**config.mk**
```make
export PLATFORM = asap7
export DESIGN_NAME = hazard_stall_controller
export DESIGN_NICKNAME = d
export VERILOG_FILES = /design/src/rtl/hazard_stall_controller_pkg.sv /design/src/rtl/hazard_stall_controller_forwarding_unit.sv /design/src/rtl/hazard_stall_controller.sv
export SDC_FILE = /design/constraint.sdc
export NUM_CORES = 1
export LEC_CHECK = 0
export BUFFER_PORTS_ARGS = -buffer_cell BUFx4_ASAP7_75t_R
export CORE_AREA = 2 2 12 12.2
export CORNER = BC
export CTS_CLUSTER_DIAMETER = 50
export DETAILED_ROUTE_END_ITERATION = 12
export DIE_AREA = 0 0 14 14.2
export GPL_ROUTABILITY_DRIVEN = 0
export PLACE_DENSITY_LB_ADDON = 0.3
export SLEW_MARGIN = 30
export SYNTH_ARGS = -nofsm -noshare
export SYNTH_HDL_FRONTEND = slang
export SYNTH_HIERARCHICAL = 1
export SYNTH_MINIMUM_KEEP_SIZE = 0
export SYNTH_SLANG_ARGS = --single-unit
export TNS_END_PERCENT = 100
```
**constraint.sdc**
```tcl
# times in ps, capacitances in fF
create_clock -name clk -period 410 [get_ports clk]
set_input_delay 82 -clock clk [delete_from_list [all_inputs] [get_ports clk]]
set_output_delay 82 -clock clk [all_outputs]
set_load 3 [all_outputs]
```
**src/rtl/hazard_stall_controller_pkg.sv**
```systemverilog
// Shared definitions for the hazard/stall controller of the 5-stage MIPS core.
//   state_t   : pipeline sequencing FSM states (IDLE / MEM_WAIT / HALT)
//   fwd_sel_t : E-stage forwarding select encodings (regfile / W result / M ALU result)
//   reg_match : register dependency test; $0 never creates a hazard or a forward
package hazard_stall_controller_pkg;

  typedef enum logic [1:0] {
    ST_IDLE     = 2'd0,
    ST_MEM_WAIT = 2'd1,
    ST_HALT     = 2'd2
  } state_t;

  typedef enum logic [1:0] {
    FWD_RF = 2'b00,
    FWD_W  = 2'b01,
    FWD_M  = 2'b10
  } fwd_sel_t;

  function automatic logic reg_match(input logic [4:0] x, input logic [4:0] y);
    return (x == y) && (y != 5'd0);
  endfunction

endpackage

```
**src/rtl/hazard_stall_controller_forwarding_unit.sv**
```systemverilog
// Pure combinational forwarding select for the D and E stages.
//   rs_d, rt_d, rs_e, rt_e : source registers in Decode / Execute
//   write_reg_m/_w, rfwe_m/_w : destination and write enable in Memory / Writeback
//   fwd_a_d, fwd_b_d       : 1 = D-stage compare takes the M-stage ALU result
//   fwd_a_e, fwd_b_e       : E-stage ALU operand select (fwd_sel_t encoding)
module hazard_stall_controller_forwarding_unit
  import hazard_stall_controller_pkg::*;
(
  input  logic [4:0] rs_d,
  input  logic [4:0] rt_d,
  input  logic [4:0] rs_e,
  input  logic [4:0] rt_e,
  input  logic [4:0] write_reg_m,
  input  logic [4:0] write_reg_w,
  input  logic       rfwe_m,
  input  logic       rfwe_w,
  output logic       fwd_a_d,
  output logic       fwd_b_d,
  output logic [1:0] fwd_a_e,
  output logic [1:0] fwd_b_e
);

  // The M stage holds the younger result, so it wins when M and W both match.
  function automatic fwd_sel_t sel_e(input logic [4:0] src);
    if (rfwe_m && reg_match(write_reg_m, src)) return FWD_M;
    if (rfwe_w && reg_match(write_reg_w, src)) return FWD_W;
    return FWD_RF;
  endfunction

  assign fwd_a_e = sel_e(rs_e);
  assign fwd_b_e = sel_e(rt_e);
  assign fwd_a_d = rfwe_m && reg_match(write_reg_m, rs_d);
  assign fwd_b_d = rfwe_m && reg_match(write_reg_m, rt_d);

endmodule

```
**src/rtl/hazard_stall_controller.sv**
```systemverilog
// Pipeline sequencing controller: load-use / branch-operand hazard detection, per-stage
// stall and flush, D/E forwarding selects, and a freeze while data memory withholds dm_ready.
// A watchdog halts the core after MEM_TIMEOUT consecutive not-ready cycles.
//   clk, rst                 : clock, synchronous active-high reset
//   rs_*/rt_*/write_reg_*    : pipeline-register register fields
//   rfwe_*, mtorfsel_*       : write enable / load flags carried down the pipe
//   branch_d, jump_d, pcsrc_d: control-flow info from Decode
//   dm_access_m, dm_ready    : data memory handshake
//   stall_*, flush_*         : pipeline register hold / bubble controls
//   fwd_*                    : forwarding selects
//   mem_err                  : sticky memory timeout flag
//   stall_cycles             : saturating count of cycles with stall_f=1
module hazard_stall_controller
  import hazard_stall_controller_pkg::*;
#(
  parameter int MEM_TIMEOUT = 16,
  parameter int CNT_W       = 32
) (
  input  logic             clk,
  input  logic             rst,
  input  logic [4:0]       rs_d,
  input  logic [4:0]       rt_d,
  input  logic [4:0]       rs_e,
  input  logic [4:0]       rt_e,
  input  logic [4:0]       write_reg_e,
  input  logic [4:0]       write_reg_m,
  input  logic [4:0]       write_reg_w,
  input  logic             rfwe_e,
  input  logic             rfwe_m,
  input  logic             rfwe_w,
  input  logic             mtorfsel_e,
  input  logic             mtorfsel_m,
  input  logic             branch_d,
  input  logic             jump_d,
  input  logic             pcsrc_d,
  input  logic             dm_access_m,
  input  logic             dm_ready,
  output logic             stall_f,
  output logic             stall_d,
  output logic             stall_e,
  output logic             stall_m,
  output logic             flush_d,
  output logic             flush_e,
  output logic             flush_w,
  output logic             fwd_a_d,
  output logic             fwd_b_d,
  output logic [1:0]       fwd_a_e,
  output logic [1:0]       fwd_b_e,
  output logic             mem_err,
  output logic [CNT_W-1:0] stall_cycles
);

  localparam int WAIT_W = (MEM_TIMEOUT > 2) ? $clog2(MEM_TIMEOUT) : 1;

  state_t            state, state_next;
  logic [WAIT_W-1:0] wait_cnt, wait_cnt_next;

  logic mem_hold, freeze, lwstall, brstall, hz;
  logic fu_fwd_a_d, fu_fwd_b_d;
  logic [1:0] fu_fwd_a_e, fu_fwd_b_e;

  hazard_stall_controller_forwarding_unit u_fwd (
    .rs_d        (rs_d),
    .rt_d        (rt_d),
    .rs_e        (rs_e),
    .rt_e        (rt_e),
    .write_reg_m (write_reg_m),
    .write_reg_w (write_reg_w),
    .rfwe_m      (rfwe_m),
    .rfwe_w      (rfwe_w),
    .fwd_a_d     (fu_fwd_a_d),
    .fwd_b_d     (fu_fwd_b_d),
    .fwd_a_e     (fu_fwd_a_e),
    .fwd_b_e     (fu_fwd_b_e)
  );

  // Freeze uses mem_hold directly so the pipe stops in the very cycle memory stalls.
  assign mem_hold = dm_access_m && !dm_ready;
  assign freeze   = mem_hold || (state == ST_HALT);

  assign lwstall = mtorfsel_e && rfwe_e &&
                   (reg_match(write_reg_e, rs_d) || reg_match(write_reg_e, rt_d));
  assign brstall = branch_d &&
                   ((rfwe_e && (reg_match(write_reg_e, rs_d) || reg_match(write_reg_e, rt_d))) ||
                    (mtorfsel_m && (reg_match(write_reg_m, rs_d) || reg_match(write_reg_m, rt_d))));
  assign hz      = lwstall || brstall;

  // Priority: reset forces everything quiet, then freeze, then hazard, then control-flow flush.
  // NOTE: every output of this always_comb gets a default first so no path can infer a latch.
  always_comb begin
    stall_f = 1'b0;
    stall_d = 1'b0;
    stall_e = 1'b0;
    stall_m = 1'b0;
    flush_d = 1'b0;
    flush_e = 1'b0;
    flush_w = 1'b0;
    if (!rst) begin
      if (freeze) begin
        stall_f = 1'b1;
        stall_d = 1'b1;
        stall_e = 1'b1;
        stall_m = 1'b1;
        flush_w = 1'b1;
      end else if (hz) begin
        stall_f = 1'b1;
        stall_d = 1'b1;
        flush_e = 1'b1;
      end else begin
        flush_d = pcsrc_d || jump_d;
      end
    end
  end

  // Forwards stay live during freeze; frozen stages simply ignore them.
  assign fwd_a_d = rst ? 1'b0 : fu_fwd_a_d;
  assign fwd_b_d = rst ? 1'b0 : fu_fwd_b_d;
  assign fwd_a_e = rst ? FWD_RF : fu_fwd_a_e;
  assign fwd_b_e = rst ? FWD_RF : fu_fwd_b_e;

  always_comb begin
    state_next    = state;
    wait_cnt_next = wait_cnt;
    unique case (state)
      ST_IDLE: begin
        if (mem_hold) begin
          state_next    = ST_MEM_WAIT;
          wait_cnt_next = WAIT_W'(1);
        end
      end
      ST_MEM_WAIT: begin
        if (dm_ready) begin
          state_next    = ST_IDLE;
          wait_cnt_next = '0;
        end else if (wait_cnt == WAIT_W'(MEM_TIMEOUT - 1)) begin
          state_next = ST_HALT;
        end else begin
          wait_cnt_next = wait_cnt + WAIT_W'(1);
        end
      end
      ST_HALT: state_next = ST_HALT;
      default: begin
        state_next    = ST_IDLE;
        wait_cnt_next = '0;
      end
    endcase
  end

  // NOTE: sequential state uses non-blocking assignments so every register samples pre-edge values.
  always_ff @(posedge clk) begin
    if (rst) begin
      state        <= ST_IDLE;
      wait_cnt     <= '0;
      mem_err      <= 1'b0;
      stall_cycles <= '0;
    end else begin
      state    <= state_next;
      wait_cnt <= wait_cnt_next;
      if (state_next == ST_HALT) mem_err <= 1'b1;
      if (stall_f && (stall_cycles != {CNT_W{1'b1}})) stall_cycles <= stall_cycles + CNT_W'(1);
    end
  end

endmodule

```
==> reports/metrics.cfg, run 1 <==
[run_status]
status=completed

[finish]
num-nets-final=517
diodes=0
syn2layout_area_growth_pct=21.8
drive_gt1_share_pct=43.7
nFillCells=554

[sta]
slew_violations=0
fmax_mhz=3060
tightest_slew_ps=74.5
rsz0062_at_grt=false
hold_viol=0
timing.final.crit_share_pct=79.7
setup_tns_ps=0
slew_headroom_pct=76.7
finalSetupViolCount=0
skew_ps=3.54
setup_slack_ps=83.3
period_minus_slack_ps=327

[global_route]
gr-total-overflow=0
grt_max_degree=39
grt_usage_pct=6.86
grt_pass1_wl_um=1800
grt_pass1_vias=3728

[floorplanning]
die_w_um=14
io_pins=93
die_area_um2=199
dieHeight_um=14.2
rows=37
fp.coreArea_um2=99.3
start_util_pct=49.0

[synthesis]
synthTopCellsByArea=DFFHQNx1 23%, XNOR2x2 12%, OA31x2 4.9%, INVx1 4.9%, NOR2x1 3.8%
syn_area_um2=48.6
seq_area_frac_synth_pct=23.4
ys_async_sr_fraction_pct=0
syn_nets=441
synth_comb_area_leader=simple AND/OR/NAND/NOR gates
syn-mean-instance-area_um2=0.123
synth_flop_cell=DFFHQNx1
yosys_register_bits=39
synth_compound_area_share_pct=23.6
synthXorXnorAreaFrac_pct=14.0
syn_inst=394
synthDominantCellAreaShare_pct=23.4
synth-simple-area-share_pct=29.8
yosysTopAreaCell=DFFHQNx1
yosysWarnings=33
synth_adder_area_share_pct=0
yosysUniqueCellTypes=38

[placement]
hpwl_um=902
preCtsSetupSlack_ps=83.9
port_buffers=92

[power]
powerDensity_nw_per_um2=5770
peakVddDrop_mv=3.16
leakage_nw=39.0

[hold_path]
hp-class=flop to flop

[job]
cap_violations=0

[clocking]
ctsResizeCount=0
ctsHoldBuffers=0
postCtsSetupRepairBufs=0
htree_levels=2
clk_pin_slew_ps=29
cts_tree=built
cts_inserted_buffers=5
cts_max_path_buffers=2
cts_sinks=39
root_buffer=BUFx2
worstSkewPairLatency_ps=41

[setup_path]
start_kind=input pin
cp.required_ps=328
crit_arrival_ps=245
cp_max_fo=4
criticalPathCategory=input pin to primary output
end_kind=primary output

[drt]
drc=0
firstDrtPassIters=4
routed-via-count=3959
final_antenna_net_count=0
drtIter0Drc=148
wl_um=1150
vias_per_cell=7.26
wl_per_cell_um=2.11

[stage by stage]
stage | power (W) | instances | instance area, µm² | util (%) | hold slack (ps)
finish | 0.000342 | 545 | 59.2 | 59.7 | 38.4
global route | 0.000350 | 545 | 59.2 | 59.7 | 40.7
CTS | 0.000342 | 545 | 59.2 | 59.7 | 38.2
detailed placement | 0.000241 | 537 | 58.3 | 58.7 | 36.9
global placement | 0.000240 | 537 | 58.3 | 58.7 | 36.2
floorplan | 0.000213 | 394 | 48.6 | - | 35.4
[report_power, final]
| part | switching, W | leakage (nW) | internal (W) |
|---|---|---|---|
| registers | 0.00000155 | 6.43 | 0.000144 |
| clock network | 0.0000542 | 0.772 | 0.0000518 |
| logic | 0.0000397 | 31.8 | 0.0000507 |
[cell usage after synthesis (3+ instances only)]
cell type and count:
AO21x1 19, OA21x2 16, AOI211x1 3, AND5x1 12, NOR3x1 4, AOI21x1 6
OA211x2 15, BUFx2 21, INVx1 54, OR5x1 8, NOR2x1 21, XNOR2x1 4
XOR2x2 3, BUFx6f 3, AND3x1 18, AND4x1 13, NAND2x1 9, AO22x1 6
XNOR2x2 35, OA31x2 11, AOI22x1 3, AND2x2 12, DFFHQNx1 39, OR3x1 21
OR2x2 3, OAI21x1 3, OR4x1 17
[layout by cell type, fill, tap and decap left out, drive strengths merged, types with 3 or more instances in the layout]
cell type    n
XOR2         3
OR4         17
OR3         21
NAND2        9
XNOR2       39
AND4        15
AO22         6
NOR2        21
AND3        19
INV         56
DFFHQN      39
AO21        19
OAI21        3
OA31        11
OR2          3
OA21        16
OR5          8
OA211       15
AOI211       3
AOI22        3
AOI21        6
NOR3         6
BUF        101
AND2        12
AND5        12
[registers in the layout, summed over array words and instances, names as in the netlist]
name,count
wait_cnt,4
stall_cycles,32
state,2
mem_err,1
[cell families (layout without fill, tap and decap cells)]
logic type	after synthesis	after routing
AND/OR/NAND/NOR	144	144
AO/OA/AOI/OAI	89	89
buffers and inverters	80	157
XOR/XNOR	42	42
flip-flops	39	39
[per-layer routing]
metal  up-vias  wire [µm]  GRT usage (%)
M5           0         81           2.74
M3         241        550           14.1
M4          71        107           2.82
M6           0          0              0
M7           -          0              0
M1        1555          -              -
M2        2092        412           13.7
[final cells by class]
cell class | instances | area (µm²) | area share (%)
clock buffer | 6 | 0.802 | 1.35
tap | 74 | 2.16 | 3.64
multi-input combinational | 275 | 32.7 | 55.3
timing repair buffer | 95 | 9.65 | 16.3
clock inverter | 2 | 0.146 | 0.246
sequential | 39 | 11.4 | 19.2
inverter | 54 | 2.36 | 3.99
[critical path: stages]
cell     delay [ps]
BUFx4            18
OR5x1            37
AND3x1           15
AO22x1           24
AO221x1          26
AND2x2           19
BUFx4            22
[final timing paths]
kind	startpoint	endpoint	slack, ps	cells after the start
setup / recovery	rt_d[1]	stall_d	83	7
hold / removal	mem_err	mem_err	38	1
setup reg to reg	stall_cycles[1]	stall_cycles[15]	142	6
hold reg to reg	mem_err	mem_err	38	1
No activity file was read; power rests on OpenSTA's default activity.
==> run 2: changes to the inputs <==
ABC_AREA = 1   (was not set)
CORE_AREA = 2 2 13.1 13.3   (was 2 2 12 12.2)
DIE_AREA = 0 0 15.1 15.3   (was 0 0 14 14.2)
clock period = 320 ps   (was 410 ps; I/O delays follow)
==> reports/metrics.cfg, run 2 <==
[synthesis]
synthDominantCellAreaShare_pct=19.1
yosysTopAreaCell=DFFHQNx1
synth_flop_cell=DFFHQNx1
yosysUniqueCellTypes=30
synthTopCellsByArea=DFFHQNx1 19%, NAND2x1 10%, XNOR2x2 9.7%, XOR2x2 9.4%, NOR2x1 9.0%
yosys_register_bits=39
seq_area_frac_synth_pct=19.1
syn_area_um2=59.4
ys_async_sr_fraction_pct=0
syn_inst=494
yosysMostFrequentCell=NAND2x1
synthTopCellsByCount=70 x NAND2x1, 61 x NOR2x1, 58 x INVx1
yosysWarnings=33
syn_nets=541
syn-mean-instance-area_um2=0.120

[global_route]
grt_pass1_vias=4036
grt_usage_pct=6.26
grt_max_degree=37
grt_pass1_wl_um=1930
gr-total-overflow=0

[hold_path]
hp-class=flop to flop

[setup_path]
cp_common_cell=NOR2x1
start_kind=input pin
slowest_delay_ps=27
crit_path_top_delay_cell=BUFx4
crit_buf_inv=3
cp.required_ps=256
criticalPathCategory=input pin to primary output
cp_top_family=buffers and inverters
crit_arrival_ps=213
end_kind=primary output
cp_max_fo=7
crit_chain=BUFx4 -> INVx1 -> NAND2x1 -> NOR2x1 -> NOR2x1 -> NAND2x1 -> AOI21x1 -> NOR2x1 -> AOI21x1 -> BUFx4

[power]
switching_share_pct=31.5
pwr-share-comb_pct=35.5
power.net_switching_w=0.000159
p_seq_share_pct=38.2
intPower_w=0.000347
clockPowerShare_pct=26.3
powerDensity_nw_per_um2=7100
peakVddDrop_mv=5.07
leakage_nw=48.6

[placement]
preCtsSetupSlack_ps=44.3
port_buffers=92
hpwl_um=1010
post-place-cells=658

[floorplanning]
dieHeight_um=15.3
rows=41
die_area_um2=231
die_w_um=15.1
fp.coreArea_um2=122
io_pins=93
start_util_pct=48.7

[drt]
m4_length_um=124
firstDrtPassIters=2
drtIter0Drc=85
routed-via-count=4075
routed.top_layer=M5
vias_per_cell=6.12
dr_wl_m3_um=592
drc=0
wl_um=1190
wl_m2_um=427
wl_per_cell_um=1.78
final_antenna_net_count=0

[clocking]
root_buffer=BUFx4
ctsHoldBuffers=0
cts_max_path_buffers=2
worstSkewPairLatency_ps=43
ctsResizeCount=0
cts_inserted_buffers=5
htree_levels=2
cts_sinks=39
cts_tree=built
clk_pin_slew_ps=18
postCtsSetupRepairBufs=0

[finish]
syn2layout_area_growth_pct=20.1
diodes=0
layout_commonest_cell=BUFx4
top_register=stall_cycles
top_regs=stall_cycles: 32 flops, wait_cnt: 4 flops, state: 2 flops
fin_cells=666
drive_gt1_share_pct=40.9
final_cell_mix=97 x BUFx4, 70 x NAND2x1, 61 x NOR2x1
num-nets-final=630
largest_reg_flops=32

[sta]
skew_ps=3.03
setup_tns_ps=0
fmax_mhz=3610
slew_violations=0
period_minus_slack_ps=277
rsz0062_at_grt=false
finalSetupViolCount=0
timing.hold.ws_ps=35.1
slew_headroom_pct=76.8
tightest_slew_ps=74.2
hold_viol=0
setup_slack_ps=43.0
timing.final.crit_share_pct=86.6

[job]
cap_violations=0

[run_status]
status=completed

run 2: changes by cell type in the layout (fill, tap and decap cells not counted), sizes merged, moves of 12 or more:
cell,before,now
NAND3,1,31
AND5,12,0
NOR2,21,74
AOI21,6,28
OAI21,3,24
OR4,17,4
AND4,15,0
OA211,15,2
OA21,16,4
XOR2,3,35
AND2,12,28
NAND2,9,75
OR3,21,1
run 2: area by class of cell:
type	instances	area (µm²)
clock buffers	7	0.860
clock inverters	1	0.0729
fillers	673	50.6
inverters	63	2.87
multi-input cells	377	43.9
flip-flops and latches	39	11.4
well taps	82	2.39
repair buffers	97	9.89
run 2: cell families after synthesis:
logic type | synth area share [%]
AOI/OAI and AO/OA | 14.2
xor gates and xnor gates | 19.2
buffers and inverters | 7.02
DFF | 19.1
and+or+nand+nor | 40.5
run 2: stage by stage:
stage,utilization (%),total power (W),cell area [µm²]
after floorplan,-,0.000333,59.4
after global placement,57.7,0.000380,70.4
after detailed placement,57.7,0.000381,70.4
after CTS,58.5,0.000510,71.3
after global routing,58.5,0.000522,71.3
final,58.5,0.000507,71.3
run 2: path summary, 6_finish.rpt:
kind | from | end | slack, ps | cells past startpoint
setup / recovery | rt_d[1] | stall_f | 43 | 10
hold / removal | stall_cycles[30] | stall_cycles[30] | 35 | 1
setup reg to reg | stall_cycles[0] | stall_cycles[2] | 52 | 11
hold reg to reg | stall_cycles[30] | stall_cycles[30] | 35 | 1
run 2: per-layer routing:
| layer | GRT usage (%) | vias to the layer above |
|---|---|---|
| M1 | - | 1715 |
| M2 | 12.1 | 2114 |
| M3 | 13.4 | 201 |
| M4 | 3.08 | 45 |
| M5 | 1.72 | 0 |
| M6 | 0 | 0 |
| M7 | 0 | - |
run 2: power by group through the flow:
stage | Combinational [W] | Sequential (W) | Clock (W)
CTS | 0.000181 | 0.000194 | 0.000136
finish | 0.000180 | 0.000193 | 0.000133
global route | 0.000187 | 0.000194 | 0.000141
floorplan | 0.000133 | 0.000200 | 0
global placement | 0.000179 | 0.000200 | 0
detailed placement | 0.000181 | 0.000200 | 0
run 2: worst register-to-register path, delay by kind of cell, from the launching register on:
kind,cells,stage delay (ps)
compound gates,2,19
buf+inv,2,58
flops,1,57
simple gates,7,124
==> run 3: changes to the inputs <==
CORE_AREA = 2 2 12.3 12.5   (was 2 2 13.1 13.3)
DIE_AREA = 0 0 14.3 14.5   (was 0 0 15.1 15.3)
SYNTH_HIERARCHICAL = not set   (was 1)
SYNTH_MINIMUM_KEEP_SIZE = not set   (was 0)
==> reports/metrics.cfg, run 3 <==
[synthesis]
yosysTopAreaCell=DFFHQNx1
yosys_register_bits=39
syn_nets=517
syn_area_um2=56.8
syn_inst=470
ys_async_sr_fraction_pct=0
yosysUniqueCellTypes=35
seq_area_frac_synth_pct=20.0
yosysMostFrequentCell=NOR2x1
yosysWarnings=1
synthDominantCellAreaShare_pct=20.0
synth_flop_cell=DFFHQNx1
synthTopCellsByCount=82 x NOR2x1, 56 x INVx1, 44 x NAND2x1
synthTopCellsByArea=DFFHQNx1 20%, NOR2x1 13%, XOR2x2 12%, OAI21x1 8.0%, NAND2x1 6.8%
syn-mean-instance-area_um2=0.121

[power]
leakage_nw=45.3
powerDensity_nw_per_um2=7840
peakVddDrop_mv=3.62

[drt]
m4_length_um=116
firstDrtPassIters=3
drc=0
wl_per_cell_um=1.74
wl_m2_um=404
wl_um=1100
dr_wl_m3_um=536
routed-via-count=3871
final_antenna_net_count=0
vias_per_cell=6.10
drtIter0Drc=75

[finish]
top_regs=stall_cycles: 32 flops, wait_cnt: 4 flops, state: 2 flops
syn2layout_area_growth_pct=19.1
top_register=stall_cycles
drive_gt1_share_pct=41.5
layout_commonest_cell=BUFx4
nFillCells=581
num-nets-final=605
final_cell_mix=92 x BUFx4, 82 x NOR2x1, 55 x INVx1
diodes=0
largest_reg_flops=32

[floorplanning]
io_pins=93
die_w_um=14.3
start_util_pct=54.3
die_area_um2=207
dieHeight_um=14.5
rows=38
fp.coreArea_um2=105

[sta]
slew_headroom_pct=65.1
tightest_slew_ps=112
finalSetupViolCount=0
fmax_mhz=3550
timing.hold.ws_ps=34.6
period_minus_slack_ps=282
rsz0062_at_grt=false
timing.final.crit_share_pct=88.0
hold_viol=0
setup_tns_ps=0
skew_ps=4.18
slew_violations=0

[global_route]
grt_pass1_vias=3813
gr-total-overflow=0
grt_pass1_wl_um=1790
grt_usage_pct=6.44
grt_max_degree=36

[setup_path]
cp_max_fo=4
criticalPathCategory=input pin to primary output
cp.required_ps=256
end_kind=primary output
crit_arrival_ps=218
start_kind=input pin

[clocking]
postCtsSetupRepairBufs=0
cts_tree=built
clk_pin_slew_ps=31
htree_levels=2
cts_sinks=39
cts_inserted_buffers=5
ctsHoldBuffers=0
worstSkewPairLatency_ps=41
cts_max_path_buffers=2
root_buffer=BUFx2
ctsResizeCount=0

[job]
cap_violations=0

[placement]
hpwl_um=945
port_buffers=92

[run_status]
status=completed

[hold_path]
hp-class=input pin to flop

-- run 3: cell count changes after synthesis, moves of 15 or more --
cell,change
AND2x2,-16
OAI21x1,+15
AOI21x1,-17
NOR2x1,+21
NAND2x1,-26
NAND3x1,-22
-- run 3: cell type report --
| cell class | count | area, µm² | area share (%) |
|---|---|---|---|
| Clock buffer | 6 | 0.598 | 0.883 |
| Clock inverter | 2 | 0.175 | 0.259 |
| Inverter | 63 | 2.96 | 4.37 |
| Multi-Input combinational cell | 353 | 40.6 | 59.9 |
| Sequential cell | 39 | 11.4 | 16.8 |
| Timing Repair Buffer | 96 | 9.80 | 14.5 |
| Tap cell | 76 | 2.22 | 3.27 |
-- run 3: worst paths after layout --
check / start / depth (start not counted) / slack [ps] / to
worst max-delay path: write_reg_m[2] / 9 / 38 / stall_d
worst min register to register: mem_err / 2 / 47 / mem_err
worst min-delay path: rst / 2 / 35 / state[0]
worst max register to register: stall_cycles[0] / 11 / 54 / stall_cycles[8]
-- run 3: report_power, final --
group,total (W),switching (W),leakage (nW),internal [W]
combinational,0.000207,0.000103,38.4,0.000104
clock,0.000117,0.0000700,0.576,0.0000472
sequential,0.000206,0.0000108,6.38,0.000196
total,0.000530,0.000183,45.3,0.000347
-- run 3: worst max-delay path, stage by stage --
cell     delay [ps]
BUFx4            18
XNOR2x2          29
NAND2x1          11
NOR2x1            9
NAND2x1          15
AOI21x1          14
OAI21x1          18
NAND2x1          14
BUFx4            24
-- run 3: cells by family after synthesis --
logic type,Yosys count,synth area share (%)
DFF,39,20.0
xor gates and xnor gates,68,19.3
AOI/OAI and AO/OA,72,14.0
buffers and inverters,78,8.60
and+or+nand+nor,213,38.1
-- run 3: stage by stage --
step	cells	setup slack, ps	total power (W)	util [%]	area (µm²)
after floorplan	470	54.9	0.000370	-	56.8
after global placement	627	40.7	0.000420	63.9	66.9
after detailed placement	627	38.1	0.000422	63.9	66.9
after CTS	635	38.1	0.000534	64.6	67.7
after global routing	635	32.2	0.000547	64.6	67.7
final	635	38.4	0.000530	64.6	67.7
-- run 3: routing by layer --
layer | vias to the layer above | part of all wire (%) | GRT usage [%]
M2 | 2027 | 37 | 12.7
M7 | - | 0 | 0
M4 | 41 | 11 | 3.31
M3 | 173 | 49 | 13.3
M1 | 1630 | - | -
M6 | 0 | 0 | 0
M5 | 0 | 4.1 | 2.03
